This design was run with modified .lib files in place of the original ASAP7 PDK's. Gate delays, capacitances and power were changed (see the excerpt below), so these are not the results of the original ASAP7. The PDK's .lef, .gds and wire RC files are unchanged.

--- config.mk ---
export PLATFORM = asap7
export DESIGN_NAME = regfile_read_ports
export DESIGN_NICKNAME = d
export VERILOG_FILES = /design/src/rtl/regfile_read_ports.sv
export SDC_FILE = /design/constraint.sdc
export NUM_CORES = 2
export LEC_CHECK = 0
export BC_NLDM_LIB_FILES = /design/modified/asap7sc7p5t_AO_RVT_FF_nldm_211120.lib /design/modified/asap7sc7p5t_INVBUF_RVT_FF_nldm_220122.lib /design/modified/asap7sc7p5t_OA_RVT_FF_nldm_211120.lib /design/modified/asap7sc7p5t_SIMPLE_RVT_FF_nldm_211120.lib /design/modified/asap7sc7p5t_SEQ_RVT_FF_nldm_220123.lib
export BUFFER_PORTS_ARGS = -buffer_cell BUFx3_ASAP7_75t_R
export CAP_MARGIN = 5
export CORE_ASPECT_RATIO = 1.25
export CORE_MARGIN = 1
export CORE_UTILIZATION = 60
export CORNER = BC
export CTS_BUF_LIST = BUFx2_ASAP7_75t_R BUFx4_ASAP7_75t_R BUFx8_ASAP7_75t_R
export DETAILED_ROUTE_END_ITERATION = 8
export GPL_TIMING_DRIVEN = 0
export PLACE_DENSITY = 0.83
export SYNTH_ARGS = -nofsm -noshare
export SYNTH_HDL_FRONTEND = slang
export SYNTH_SLANG_ARGS = --single-unit
--- constraint.sdc ---
# times in ps, capacitances in fF
create_clock -name clk -period 285 [get_ports clk]
set_input_delay 28.5 -clock clk [delete_from_list [all_inputs] [get_ports clk]]
set_output_delay 28.5 -clock clk [all_outputs]
set_load 2 [all_outputs]
--- src/rtl/regfile_read_ports.sv ---
// Register file with NREG entries of WIDTH bits and two independent registered read ports.
// Reads see same-cycle writes through a bypass; register ZERO_REG always reads as zero.
module regfile_read_ports #(
    parameter int WIDTH    = 64,
    parameter int NREG     = 32,
    parameter int ZERO_REG = 31,
    localparam int AW      = $clog2(NREG)
) (
    input  logic             clk,
    input  logic             reset,
    input  logic             wr_en,
    input  logic [AW-1:0]    wr_addr,
    input  logic [WIDTH-1:0] wr_data,
    input  logic             rd_en_a,
    input  logic [AW-1:0]    rd_addr_a,
    output logic [WIDTH-1:0] rd_data_a,
    output logic             rd_valid_a,
    input  logic             rd_en_b,
    input  logic [AW-1:0]    rd_addr_b,
    output logic [WIDTH-1:0] rd_data_b,
    output logic             rd_valid_b
);

    localparam logic [AW-1:0] ZERO_IDX = ZERO_REG[AW-1:0];

    logic [WIDTH-1:0] regs [NREG];
    logic [WIDTH-1:0] opnd_a;
    logic [WIDTH-1:0] opnd_b;

    // Storage: enable-gated flops; the zero register is never written.
    always_ff @(posedge clk or negedge reset) begin
        if (!reset) begin
            // NOTE: every entry is cleared on reset, so the array must stay as flops rather than a RAM macro.
            for (int i = 0; i < NREG; i++) begin
                regs[i] <= '0;
            end
        end else if (wr_en && (wr_addr != ZERO_IDX)) begin
            regs[wr_addr] <= wr_data;
        end
    end

    // Operand selection: zero register first, then same-cycle write bypass, then stored value.
    always_comb begin
        // NOTE: defaults are assigned first with blocking '=' so no path leaves an output unassigned (no latch).
        opnd_a = regs[rd_addr_a];
        if (rd_addr_a == ZERO_IDX) begin
            opnd_a = '0;
        end else if (wr_en && (wr_addr == rd_addr_a)) begin
            opnd_a = wr_data;
        end
    end

    always_comb begin
        opnd_b = regs[rd_addr_b];
        if (rd_addr_b == ZERO_IDX) begin
            opnd_b = '0;
        end else if (wr_en && (wr_addr == rd_addr_b)) begin
            opnd_b = wr_data;
        end
    end

    // Read data holds its last value when no read is requested; only valid drops.
    always_ff @(posedge clk or negedge reset) begin
        if (!reset) begin
            rd_data_a  <= '0;
            rd_valid_a <= 1'b0;
        end else begin
            rd_valid_a <= rd_en_a;
            if (rd_en_a) begin
                rd_data_a <= opnd_a;
            end
        end
    end

    always_ff @(posedge clk or negedge reset) begin
        if (!reset) begin
            rd_data_b  <= '0;
            rd_valid_b <= 1'b0;
        end else begin
            rd_valid_b <= rd_en_b;
            if (rd_en_b) begin
                rd_data_b <= opnd_b;
            end
        end
    end

endmodule

--- asap7_excerpts/config.mk ---
# Some lines of asap7/config.mk
# The design's config.mk overrides what is set with ?=.
export DONT_USE_CELLS          = *x1p*_ASAP7* *xp*_ASAP7*
export DONT_USE_CELLS          += SDF* ICG*
export IO_PLACER_H             ?= M4
export IO_PLACER_V             ?= M5
export PLACE_DENSITY ?= 0.60
export MIN_ROUTING_LAYER       ?= M2
export MIN_CLK_ROUTING_LAYER   ?= M4
export MAX_ROUTING_LAYER       ?= M7
--- asap7_excerpts/tech.lef ---
# Some lines of asap7/lef/asap7_tech_1x_201209.lef
LAYER M1
  TYPE ROUTING ;
  DIRECTION VERTICAL ;
  PITCH 0.036 ;
  WIDTH 0.018 ;
END M1
LAYER M2
  TYPE ROUTING ;
  DIRECTION HORIZONTAL ;
  WIDTH 0.018 ;
  PITCH 0.045 0.036 ;
END M2
LAYER M3
  TYPE ROUTING ;
  DIRECTION VERTICAL ;
  PITCH 0.036 ;
  WIDTH 0.018 ;
END M3
LAYER M4
  TYPE ROUTING ;
  DIRECTION HORIZONTAL ;
  PITCH 0.048 ;
  WIDTH 0.024 ;
END M4
LAYER M5
  TYPE ROUTING ;
  DIRECTION VERTICAL ;
  PITCH 0.048 ;
  WIDTH 0.024 ;
END M5
LAYER M6
  TYPE ROUTING ;
  DIRECTION HORIZONTAL ;
  PITCH 0.064 ;
  WIDTH 0.032 ;
END M6
LAYER M7
  TYPE ROUTING ;
  DIRECTION VERTICAL ;
  PITCH 0.064 ;
  WIDTH 0.032 ;
  TYPE ROUTING ;
  DIRECTION VERTICAL ;
END M7
# Some lines of asap7/lef/asap7sc7p5t_28_R_1x_220121a.lef
SITE asap7sc7p5t
  CLASS CORE ;
  SIZE 0.054 BY 0.270 ;
END asap7sc7p5t
--- asap7_excerpts/setRC.tcl ---
# Some lines of asap7/setRC.tcl
# kohm/um and fF/um, for estimates until the routed wires are extracted.
set_layer_rc -layer M2 -resistance 4.62311E-02 -capacitance 1.84542E-01
set_layer_rc -layer M3 -resistance 3.63251E-02 -capacitance 1.53955E-01
set_layer_rc -layer M4 -resistance 2.03083E-02 -capacitance 1.89434E-01
set_layer_rc -layer M5 -resistance 1.93005E-02 -capacitance 1.71593E-01
set_layer_rc -layer M6 -resistance 1.18619E-02 -capacitance 1.76146E-01
set_layer_rc -layer M7 -resistance 1.25311E-02 -capacitance 1.47030E-01
set_wire_rc -signal -resistance 3.23151E-02 -capacitance 1.73323E-01
set_wire_rc -clock -resistance 5.13971E-02 -capacitance 1.44549E-01
--- asap7_excerpts/modified/cells.lib ---
/* modified .lib: these are not the original PDK's values */
/* Excerpt of the modified library that the flow read. It holds, for a selection of cell families,
   the type with the most instances after synthesis. Some cells of the worst setup path after
   synthesis are included. Some of that path's arcs have their delay table, with only the index
   points near the path's slews and loads. Where several tables fit an arc's edges, the slowest sets
   its delay; tables that set no delay on this path are left out. Further tables are examples, with
   their first few index points only. Units and nominal conditions, the same in each file, are given
   once. Other cells, attributes and tables are omitted. */
/* /design/modified/asap7sc7p5t_AO_RVT_FF_nldm_211120.lib (modified) */
library (asap7sc7p5t_AO_RVT_FF_nldm_211120) {
  delay_model : table_lookup;
  capacitive_load_unit (1,ff);
  leakage_power_unit : "1pW";
  time_unit : "1ps";
  voltage_unit : "1V";
  nom_voltage : 0.77;
  lu_table_template (delay_template_7x7_x1) {
    variable_1 : input_net_transition;
    variable_2 : total_output_net_capacitance;
  }
  power_lut_template (power_template_7x7_x1) {
    variable_1 : input_transition_time;
    variable_2 : total_output_net_capacitance;
  }
  cell (AO21x1_ASAP7_75t_R) {
    area : 0.08748;
    leakage_power () {
      value : 74.6337;
    }
    pin (Y) {
      direction : output;
      function : "(A1 * A2) + (B)";
      max_capacitance : 46.08;
      internal_power () {
        related_pin : "B";
        when : "(!A1 * !A2)";
        rise_power (power_template_7x7_x1) {
          index_1 ("5, 10, 20");
          index_2 ("0.72, 1.44");
          values ( \
            "0.110861, 0.116076", \
            "0.105538, 0.10983", \
            "0.102421, 0.106311" \
          );
        }
      }
    }
    pin (A1) {
      direction : input;
      capacitance : 0.520807;
    }
    pin (A2) {
      direction : input;
      capacitance : 0.532705;
    }
    pin (B) {
      direction : input;
      capacitance : 0.532949;
    }
  }
  cell (AO221x1_ASAP7_75t_R) {
    area : 0.1458;
    pin (Y) {
      direction : output;
      function : "(A1 * A2) + (B1 * B2) + (C)";
      max_capacitance : 46.08;
      timing () {
        related_pin : "C";
        timing_sense : positive_unate;
        timing_type : combinational;
        when : "(A1 * !A2 * !B1 * !B2)";
        cell_rise (delay_template_7x7_x1) {
          index_1 ("5, 10");
          index_2 ("0.72, 1.44, 2.88");
          values ( \
            "8.49284, 9.90429, 12.439", \
            "9.52037, 10.9294, 13.4635" \
          );
        }
      }
    }
    pin (A1) {
      direction : input;
      capacitance : 0.440494;
    }
    pin (A2) {
      direction : input;
      capacitance : 0.411778;
    }
    pin (B1) {
      direction : input;
      capacitance : 0.479165;
    }
    pin (B2) {
      direction : input;
      capacitance : 0.451572;
    }
    pin (C) {
      direction : input;
      capacitance : 0.448906;
    }
  }
}
/* /design/modified/asap7sc7p5t_INVBUF_RVT_FF_nldm_220122.lib (modified) */
library (asap7sc7p5t_INVBUF_RVT_FF_nldm_211120) {
  lu_table_template (delay_template_7x7_x1) {
    variable_1 : input_net_transition;
    variable_2 : total_output_net_capacitance;
  }
  cell (BUFx2_ASAP7_75t_R) {
    area : 0.0729;
    leakage_power () {
      value : 54.7965;
    }
    pin (Y) {
      direction : output;
      function : "A";
      max_capacitance : 92.16;
      timing () {
        related_pin : "A";
        timing_sense : positive_unate;
        timing_type : combinational;
        cell_fall (delay_template_7x7_x1) {
          index_1 ("5, 10, 20, 40, 80");
          index_2 ("2.88, 5.76, 11.52");
          values ( \
            "13.7328, 17.0905, 23.1994", \
            "15.1757, 18.5075, 24.6147", \
            "17.9339, 21.2681, 27.3381", \
            "22.2317, 25.6796, 31.8293", \
            "28.2198, 31.7626, 38.0826" \
          );
        }
      }
    }
    pin (A) {
      direction : input;
      capacitance : 0.461634;
    }
  }
  cell (INVx1_ASAP7_75t_R) {
    area : 0.04374;
    leakage_power () {
      value : 25.7668;
    }
    pin (Y) {
      direction : output;
      function : "!A";
      max_capacitance : 46.08;
      timing () {
        related_pin : "A";
        timing_sense : negative_unate;
        timing_type : combinational;
        cell_rise (delay_template_7x7_x1) {
          index_1 ("5, 10, 20");
          index_2 ("0.72, 1.44");
          values ( \
            "3.91253, 5.40021", \
            "5.02593, 6.66703", \
            "6.60162, 8.7815" \
          );
        }
      }
    }
    pin (A) {
      direction : input;
      capacitance : 0.608507;
    }
  }
}
/* /design/modified/asap7sc7p5t_OA_RVT_FF_nldm_211120.lib (modified) */
library (asap7sc7p5t_OA_RVT_FF_nldm_211120) {
  lu_table_template (delay_template_7x7_x1) {
    variable_1 : input_net_transition;
    variable_2 : total_output_net_capacitance;
  }
  power_lut_template (power_template_7x7_x1) {
    variable_1 : input_transition_time;
    variable_2 : total_output_net_capacitance;
  }
  cell (OA211x2_ASAP7_75t_R) {
    area : 0.11664;
    leakage_power () {
      value : 79.1064;
    }
    pin (Y) {
      direction : output;
      function : "(A1 * B * C) + (A2 * B * C)";
      max_capacitance : 92.16;
      internal_power () {
        related_pin : "C";
        when : "(!A1 * A2 * B)";
        rise_power (power_template_7x7_x1) {
          index_1 ("5, 10, 20");
          index_2 ("1.44, 2.88");
          values ( \
            "0.314432, 0.322652", \
            "0.311516, 0.319458", \
            "0.307897, 0.314607" \
          );
        }
      }
    }
    pin (A1) {
      direction : input;
      capacitance : 0.416698;
    }
    pin (A2) {
      direction : input;
      capacitance : 0.439223;
    }
    pin (B) {
      direction : input;
      capacitance : 0.336503;
    }
    pin (C) {
      direction : input;
      capacitance : 0.344391;
    }
  }
  cell (OAI22x1_ASAP7_75t_R) {
    area : 0.1458;
    pin (Y) {
      direction : output;
      function : "(!A1 * !A2) + (!B1 * !B2)";
      max_capacitance : 46.08;
      timing () {
        related_pin : "B1";
        timing_sense : negative_unate;
        timing_type : combinational;
        when : "(A1 * A2 * !B2)";
        cell_rise (delay_template_7x7_x1) {
          index_1 ("5, 10, 20");
          index_2 ("0.72, 1.44");
          values ( \
            "8.26207, 9.96295", \
            "9.33114, 11.0412", \
            "11.1783, 13.0724" \
          );
        }
      }
    }
    pin (A1) {
      direction : input;
      capacitance : 0.922183;
    }
    pin (A2) {
      direction : input;
      capacitance : 1.0281;
    }
    pin (B1) {
      direction : input;
      capacitance : 0.85038;
    }
    pin (B2) {
      direction : input;
      capacitance : 0.96193;
    }
  }
}
/* /design/modified/asap7sc7p5t_SIMPLE_RVT_FF_nldm_211120.lib (modified) */
library (asap7sc7p5t_SIMPLE_RVT_FF_nldm_250407) {
  lu_table_template (delay_template_7x7) {
    variable_1 : input_net_transition;
    variable_2 : total_output_net_capacitance;
  }
  cell (AND2x2_ASAP7_75t_R) {
    area : 0.08748;
    cell_leakage_power : 63.0588;
    leakage_power () {
      value : 63.0588;
    }
    pin (Y) {
      direction : output;
      function : "(A * B)";
      max_capacitance : 92.16;
    }
    pin (A) {
      direction : input;
      capacitance : 0.62208;
    }
    pin (B) {
      direction : input;
      capacitance : 0.634712;
    }
  }
  cell (AND4x1_ASAP7_75t_R) {
    area : 0.10206;
    pin (Y) {
      direction : output;
      function : "(A * B * C * D)";
      max_capacitance : 46.08;
      timing () {
        related_pin : "C";
        timing_sense : positive_unate;
        timing_type : combinational;
        cell_rise (delay_template_7x7) {
          index_1 ("5, 10");
          index_2 ("0.72, 1.44, 2.88");
          values ( \
            "12.3122, 13.986, 16.7952", \
            "12.7483, 14.4234, 17.2269" \
          );
        }
      }
    }
    pin (A) {
      direction : input;
      capacitance : 0.723349;
    }
    pin (B) {
      direction : input;
      capacitance : 0.675245;
    }
    pin (C) {
      direction : input;
      capacitance : 0.673322;
    }
    pin (D) {
      direction : input;
      capacitance : 0.693062;
    }
  }
  cell (NAND2x1_ASAP7_75t_R) {
    area : 0.08748;
    cell_leakage_power : 75.9437;
    leakage_power () {
      value : 75.9437;
    }
    pin (Y) {
      direction : output;
      function : "(!A) + (!B)";
      max_capacitance : 46.08;
      timing () {
        related_pin : "A";
        timing_sense : negative_unate;
        timing_type : combinational;
        cell_rise (delay_template_7x7) {
          index_1 ("5, 10, 20");
          index_2 ("0.72, 1.44, 2.88");
          values ( \
            "4.49787, 5.65918, 7.91659", \
            "5.44851, 6.61676, 8.88954", \
            "7.13069, 8.52072, 10.8831" \
          );
        }
      }
    }
    pin (A) {
      direction : input;
      capacitance : 1.10056;
    }
    pin (B) {
      direction : input;
      capacitance : 1.10216;
    }
  }
  cell (NOR2x1_ASAP7_75t_R) {
    area : 0.08748;
    cell_leakage_power : 32.5698;
    leakage_power () {
      value : 32.5698;
    }
    pin (Y) {
      direction : output;
      function : "(!A * !B)";
      max_capacitance : 46.08;
      timing () {
        related_pin : "A";
        timing_sense : negative_unate;
        timing_type : combinational;
        cell_rise (delay_template_7x7) {
          index_1 ("5, 10");
          index_2 ("0.72, 1.44");
          values ( \
            "5.97205, 7.63477", \
            "7.04476, 8.76055" \
          );
        }
      }
    }
    pin (A) {
      direction : input;
      capacitance : 1.19838;
    }
    pin (B) {
      direction : input;
      capacitance : 1.21461;
    }
  }
  cell (OR3x1_ASAP7_75t_R) {
    area : 0.08748;
    cell_leakage_power : 40.0437;
    leakage_power () {
      value : 40.0437;
    }
    pin (Y) {
      direction : output;
      function : "(A) + (B) + (C)";
      max_capacitance : 46.08;
      timing () {
        related_pin : "A";
        timing_sense : positive_unate;
        timing_type : combinational;
        cell_rise (delay_template_7x7) {
          index_1 ("5, 10, 20");
          index_2 ("0.72, 1.44");
          values ( \
            "6.98987, 8.44627", \
            "7.97454, 9.43278", \
            "9.31952, 10.7988" \
          );
        }
      }
    }
    pin (A) {
      direction : input;
      capacitance : 0.496808;
    }
    pin (B) {
      direction : input;
      capacitance : 0.466022;
    }
    pin (C) {
      direction : input;
      capacitance : 0.491164;
    }
  }
  cell (TIEHIx1_ASAP7_75t_R) {
    area : 0.04374;
    cell_leakage_power : 0.717822;
    leakage_power () {
      value : 0.717822;
    }
    pin (H) {
      direction : output;
      function : "1";
    }
  }
  cell (XNOR2x2_ASAP7_75t_R) {
    area : 0.16038;
    cell_leakage_power : 169.802;
    leakage_power () {
      value : 169.802;
    }
    pin (Y) {
      direction : output;
      function : "(A * B) + (!A * !B)";
      max_capacitance : 92.16;
      timing () {
        related_pin : "A";
        timing_sense : non_unate;
        timing_type : combinational;
        cell_rise (delay_template_7x7) {
          index_1 ("5, 10, 20");
          index_2 ("1.44, 2.88");
          values ( \
            "11.8191, 13.1115", \
            "12.4777, 13.7732", \
            "13.6304, 14.9242" \
          );
        }
      }
    }
    pin (A) {
      direction : input;
      capacitance : 1.09306;
    }
    pin (B) {
      direction : input;
      capacitance : 1.02448;
    }
  }
}
/* /design/modified/asap7sc7p5t_SEQ_RVT_FF_nldm_220123.lib (modified) */
library (asap7sc7p5t_SEQ_RVT_FF_nldm_220123) {
  lu_table_template (delay_template_7x7) {
    variable_1 : input_net_transition;
    variable_2 : total_output_net_capacitance;
  }
  power_lut_template (passive_power_template_7x1) {
    variable_1 : input_transition_time;
  }
  cell (DFFASRHQNx1_ASAP7_75t_R) {
    area : 0.37908;
    leakage_power () {
      value : 125.843;
    }
    pin (QN) {
      direction : output;
      function : "IQN";
      max_capacitance : 46.08;
      timing () {
        related_pin : "CLK";
        timing_sense : non_unate;
        timing_type : rising_edge;
        cell_rise (delay_template_7x7) {
          index_1 ("5, 10, 20");
          index_2 ("0.72, 1.44, 2.88");
          values ( \
            "28.0774, 30.7616, 35.1921", \
            "29.2288, 31.9208, 36.3534", \
            "31.2868, 33.979, 38.4112" \
          );
        }
      }
    }
    pin (CLK) {
      direction : input;
      capacitance : 0.553467;
      internal_power () {
        when : "(!D * !RESETN * !SETN * !QN)";
        rise_power (passive_power_template_7x1) {
          index_1 ("5, 10, 20");
          values ( \
            "0.3345, 0.32966, 0.324972" \
          );
        }
      }
    }
    pin (D) {
      direction : input;
      capacitance : 0.685772;
    }
    pin (RESETN) {
      direction : input;
      capacitance : 0.8832;
    }
    pin (SETN) {
      direction : input;
      capacitance : 1.28091;
    }
    ff (IQN,IQNN) {
      clear : "!SETN";
      clocked_on : "CLK";
      next_state : "!D";
      preset : "!RESETN";
    }
  }
}
Results with the modified .lib:
== Word-level counts from Yosys, hierarchy flattened ==
Index checks and enable logic that the tools add are counted.

* Memories kept: 0
* Bits in latches: 0
* Output and inout port bits: 130
* Word-level logic and storage cells: 65
* Memory bits (read-only): 0
* Bits of input ports: 84
* Bits in registers: 2178
* RAM bits: 0

* Add/sub/neg operators: 0
* Reductions and logical operators: 4
* Magnitude comparators: 4
* Muxes and demuxes: 13
* Div/mod/pow operators: 0
* Bitwise logic cells: 3
* Equal/unequal tests: 5
* Shift operators: 0
* Multiply operators: 0

{| class="wikitable"
|+ Operators with widths
! cell !! number
|-
| 2048-bit bitwise mux || 1
|-
| 64-bit binary-select mux with 5-bit select || 2
|-
| 64-bit 2-to-1 mux || 9
|-
| 64-bit demux with 5-bit select || 1
|-
| 6-bit >= comparator, second input constant || 3
|-
| 5-bit NOT with 6-bit output || 3
|-
| 5-bit == test || 2
|-
| 5-bit == test, second input constant || 2
|-
| 6-bit by 1-bit < comparator with 1-bit output, second input constant || 1
|-
| 5-bit != test, second input constant || 1
|-
| 1-bit logical AND || 4
|}

== Logic depth before layout (Yosys ltp) ==
* Word-level depth: 6
* Mapped depth: 11
* Depth with buffers taken out: 6

== Least setup slack after synthesis ==
No wires, ideal clock.

* Path type: input -> register
* From: input rd_addr_b[1]
* To: register rd_data_b[49]
* Buffers on the path: 4
* Setup time: 11.1 ps
* Arrival time: 162.9 ps
* Path slack: 111.0 ps
* Required time: 273.9 ps
* Stages: 10
* Path through: BUFx6f > BUFx2 > BUFx2 > BUFx2 > AND2x2 > AO21x1 > OAI22x1 > AO221x1 > AND4x1 > AO221x1

* Longest elaborated chain between the ends: 6

{| class="wikitable"
|+ Ends and longest elaborated chain
! item !! line !! text
|-
| start, declared || 19 || <nowiki>input logic [AW-1:0] rd_addr_b,</nowiki>
|-
| 5-bit NOT with 6-bit output (implied by the code) || 54 || <nowiki>opnd_b = regs[rd_addr_b];</nowiki>
|-
| 64-bit binary-select mux with 5-bit select || 54 ||
|-
| 64-bit 2-to-1 mux (implied by the code) (2 in a row) || 54 ||
|-
| 64-bit 2-to-1 mux || 57 || <nowiki>end else if (wr_en && (wr_addr == rd_addr_b)) begin</nowiki>
|-
| 64-bit 2-to-1 mux * || 55 || <nowiki>if (rd_addr_b == ZERO_IDX) begin</nowiki>
|-
| end signal, assigned || 82 || <nowiki>rd_data_b <= opnd_b;</nowiki>
|-
| end, declared || 20 || <nowiki>output logic [WIDTH-1:0] rd_data_b,</nowiki>
|}

Mark *: on every way between the ends. The rest lies on a longest branch, timed or not. The select of a mux whose other input is x is not followed.
A chain may end at the register's enable or synchronous reset.

== Cells and area after synthesis, for the excerpt's cell types ==
{| class="wikitable"
|+ Instances and area
! cell type !! number !! area of all instances (um2)
|-
| AO21x1 || 2418 || 211.527
|-
| DFFASRHQNx1 || 2114 || 801.375
|-
| NOR2x1 || 2073 || 181.346
|-
| NAND2x1 || 1747 || 152.828
|-
| OA211x2 || 1734 || 202.254
|-
| BUFx2 || 1352 || 98.561
|-
| INVx1 || 1217 || 53.232
|-
| OR3x1 || 599 || 52.401
|-
| AND2x2 || 175 || 15.309
|-
| AO221x1 || 134 || 19.537
|-
| AND4x1 || 53 || 5.409
|-
| OAI22x1 || 37 || 5.395
|-
| XNOR2x2 || 6 || 0.962
|-
| TIEHIx1 || 1 || 0.044
|-
| other types (25) || 1076 || 118.200
|-
| total || 14736 || 1918.378
|}

== Worst setup path after synthesis, arc by arc ==
No wires, ideal clock.

* Path type: input -> register
* Arrival at the input port: 28.5 ps

{| class="wikitable"
|+ Arcs
! cell type !! timing arc !! edges !! slew at the input (ps) !! fanout !! output load (fF) !! cell delay (ps)
|-
| BUFx6f || A to Y || fall to fall || 0.0 || 8 || 5.36 || 10.0
|-
| BUFx2 || A to Y || fall to fall || 7.0 || 10 || 4.76 || 16.5
|-
| BUFx2 || A to Y || fall to fall || 13.1 || 10 || 10.38 || 24.3
|-
| BUFx2 || A to Y || fall to fall || 25.0 || 10 || 6.77 || 23.4
|-
| AND2x2 || B to Y || fall to fall || 17.6 || 1 || 0.53 || 9.6
|-
| AO21x1 || B to Y || fall to fall || 3.1 || 1 || 0.85 || 9.4
|-
| OAI22x1 || B1 to Y || fall to rise || 5.1 || 1 || 0.41 || 7.5
|-
| AO221x1 || A2 to Y || rise to rise || 13.5 || 1 || 0.67 || 13.4
|-
| AND4x1 || C to Y || rise to rise || 6.0 || 1 || 0.44 || 11.8
|-
| AO221x1 || C to Y || rise to rise || 5.1 || 1 || 0.69 || 8.4
|}

* Arrival time: 162.9 ps
* Required time: 273.9 ps
* Path slack: 111.0 ps

Results with the modified .lib:
==> run_results.csv <==
group,metric,value,unit
run_status,status,"complete, but fails checks",
run_status,failed_checks,"hold timing, slew limit, setup timing",
floorplan,die_w,52.6,um
power_and_ir_drop,power_density,20700,nW/um^2
sta,fin_setup_tns,-10961,ps
yosys,synth.avg_cell_area,0.130,sq um
yosys,synth_most_common_cell,"AO21x1_ASAP7_75t_R",
cts,clock_tree_from_tritoncts,"built",
sta,final_report_hold_violation_count,2,
place,placement.setup.worst_slack,-94.2,ps
grt,grt_usage,43.5,%
yosys,asyncSetResetFlopFracSynth,100,%
floorplan,rows,233,
sta,final.hold.worst_slack,-1.53,ps
cells_and_area,layout_area_overhead,12.6,%
cts,clk-insertion-delay-late,107,ps
routing,dr_wl_cell,7.07,um
cts,clk_transition_reported_paths,10,ps
sta,relSlewSlack,-48.3,%
routing,per_cell_via_count_in_the_routed_design,11.5,
cells_and_area,n_antenna_cell,0,
sta,clock-skew-final,10.1,ps
yosys,yosys_warnings,1,
yosys,postSynthRegisterBits,2114,
floorplan,design.portCount,214,
routing,drt_iter0_drc,13500,
floorplan,fp.coreArea,3180,sq um
sta,maxSlewViolCount,369,
yosys,syn_area,1920,sq um
place,place_congestion,1.05,
worst_setup_path,timing.critical_path.arrival,464,ps
worst_setup_path,cp-end-kind,"asynchronous set/reset pin",
sta,timing_worst_slew_pin_value,474,ps
power_and_ir_drop,peakVddDrop,7.62,mV
cts,clk_path_buf_depth,4,
grt,grt_overflow,0,
routing,drt_pre_antenna_iters,9,
worst_setup_path,path_class,"in -> async",
place,dp_cells,17800,
grt,number_of_global_route_vias_before_repair,156000,
routing,drc_errors,0,
min_path,worst_hold_path_type,"in -> async",
yosys,synth_area_leaders,"DFFASRHQNx1_ASAP7_75t_R (42%), AO21x1_ASAP7_75t_R (11%), OA211x2_ASAP7_75t_R (11%), NOR2x1_ASAP7_75t_R (9.5%), NAND2x1_ASAP7_75t_R (8.0%)",
floorplan,floorplan.die_area,3430,sq um
worst_setup_path,worst-endpoint-required,399,ps
sta,maxClockFrequency,2860,MHz
grt,grt_first_pass_wirelength,156000,um
sta,report.final.setup_viol,408,
place,dp_hpwl,97800,um
yosys,sequential_element_share_of_the_synthesized_area,41.8,%
place,portBuffers,193,
cts,clk_root_buffer_cell,"BUFx8_ASAP7_75t_R",
yosys,area_share_of_the_leading_cell_type_in_the_synthesized_netlist,41.8,%
cells_and_area,finalNonFillerCells,18700,
cts,cts_htree_levels,5,
routing,routed-via-count,216000,
floorplan,initial_standard_cell_utilization_of_the_core,60.3,%
yosys,synth_top_cell_by_area,"DFFASRHQNx1_ASAP7_75t_R",
cells_and_area,number_of_nets_at_the_end_of_the_flow,17900,
cells_and_area,final_core_util,67.9,%
routing,ant_nets,0,
yosys,synthCells,14700,
routing,routed_wirelength,132000,um
yosys,synth.cells.most_frequent,"AO21x1_ASAP7_75t_R (2418), DFFASRHQNx1_ASAP7_75t_R (2114), NOR2x1_ASAP7_75t_R (2073), NAND2x1_ASAP7_75t_R (1747), OA211x2_ASAP7_75t_R (1734)",
cts,cts_buffers,302,
cells_and_area,num-fill-cells,16900,
floorplan,die_h,65.2,um
grt,grt_start_max_net_pins,141,
sta,fin_crit,349,ps
sta,final.setup.worst_slack,-64.4,ps
job,drv.max_cap_violation_count,0,
cts,cts.sinks,2114,
yosys,ys_dominant_reg_cell,"DFFASRHQNx1_ASAP7_75t_R",
cells_and_area,post_route_cells_drive_above_1_share,27.6,%
worst_setup_path,cp_max_fo,110,
sta,fin_crit_sh,123,%
power_and_ir_drop,p_leak,807,nW
yosys,synth_cell_type_count,39,
sta,rsz0062_at_grt,"false",
worst_setup_path,timing.critical_path.from_type,"primary input",
## per-layer routing
layer  wire, um  global-route usage, %
M2        20800                   61.1
M3        42100                   60.4
M4        31600                   40.9
M5        21700                   40.0
M6         9590                   18.6
M7         6310                   15.9
## final cells by class
class | count | area, sq um | area share [%]
Clock buffer | 306 | 53.5 | 2.48
Sequential cell | 2114 | 801 | 37.1
Clock inverter | 209 | 12.8 | 0.593
Buffer | 1511 | 114 | 5.28
Inverter | 1218 | 53.3 | 2.47
Tie cell | 2114 | 92.5 | 4.28
Multi-Input combinational cell | 9892 | 950 | 44.0
Timing Repair Buffer | 623 | 62.7 | 2.90
Tap cell | 701 | 20.4 | 0.946
## cells by family after synthesis
group | count (synthesis) | share of synthesized area, %
and+or+nand+nor | 4953 | 22.7
AOI/OAI and AO/OA | 4929 | 26.7
DFF | 2114 | 41.8
xor gates and xnor gates | 10 | 0.0836
other | 1 | 0.00228
buffers and inverters | 2729 | 8.73
## what timing repair did
action                     4_1_cts  5_1_grt
cloned                           1       22
hold endpoints to repair      2371        1
hold buffers                   366        4
setup buffers                    0       12
setup endpoints to repair        7      651
## registers in the layout (all words and copies together), names as in the netlist
name / flops
rd_data_b: 64
rd_valid_b: 1
regs: 1984
rd_data_a: 64
rd_valid_a: 1
## path summary, 6_finish.rpt
check | start | to | slack [ps] | cells past startpoint
max in group clk | wr_addr[1] | regs[1508] | 28 | 9
worst max-delay path | reset | regs[1394] | -64 | 10
worst min register to register | rd_data_b[53] | rd_data_b[53] | 29 | 1
min in group clk | wr_data[26] | regs[1306] | 5 | 5
worst max register to register | regs[902] | rd_data_b[6] | 108 | 7
worst min-delay path | reset | regs[379] | -2 | 5
## report_power, final
group          switching (W)  internal, W
clock network        0.00492      0.00672
logic                0.00753      0.00786
registers            0.00377       0.0138
total                 0.0162       0.0284
## per-stage QoR
stage	area [sq um]	power [W]	hold slack, ps
2_1_floorplan	2010	0.0271	15.7
3_5_place_dp	2060	0.0314	28.7
3_3_place_gp	2050	0.0320	28.3
6_report	2160	0.0446	-1.53
4_1_cts	2150	0.0427	0.0349
5_1_grt	2160	0.0440	2.60
## layout by cell type, fill, tap and decap left out, drive strengths merged, types with 5 or more instances in the layout
master / synthesis / layout
OR4: 41 / 41
OA33: 40 / 40
AND5: 6 / 6
OR2: 77 / 77
AO33: 16 / 16
AOI211: 33 / 33
OR3: 599 / 599
AND2: 175 / 175
DFFASRHQN: 2114 / 2114
OAI21: 64 / 64
NOR2: 2073 / 2073
AND4: 53 / 53
BUF: 1511 / 2440
INV: 1218 / 1422
OA22: 27 / 27
OA21: 325 / 325
AO21: 2418 / 2418
XNOR2: 6 / 6
AO221: 134 / 134
OA31: 26 / 26
CKINVDC: 0 / 5
TIEHI: 1 / 2114
NAND2: 1748 / 1748
AND3: 164 / 164
OA211: 1734 / 1734
OAI22: 37 / 37
AO32: 67 / 67
OR5: 16 / 16
## worst max-delay path: stages
cell and delay, ps:
BUFx12_ASAP7_75t_R 12, BUFx24_ASAP7_75t_R 14, BUFx2_ASAP7_75t_R 10, BUFx2_ASAP7_75t_R 10, BUFx2_ASAP7_75t_R 11, BUFx6f_ASAP7_75t_R 10, BUFx24_ASAP7_75t_R 18, BUFx24_ASAP7_75t_R 55
BUFx24_ASAP7_75t_R 25, BUFx24_ASAP7_75t_R 20
(Power assumes the default switching activity.)
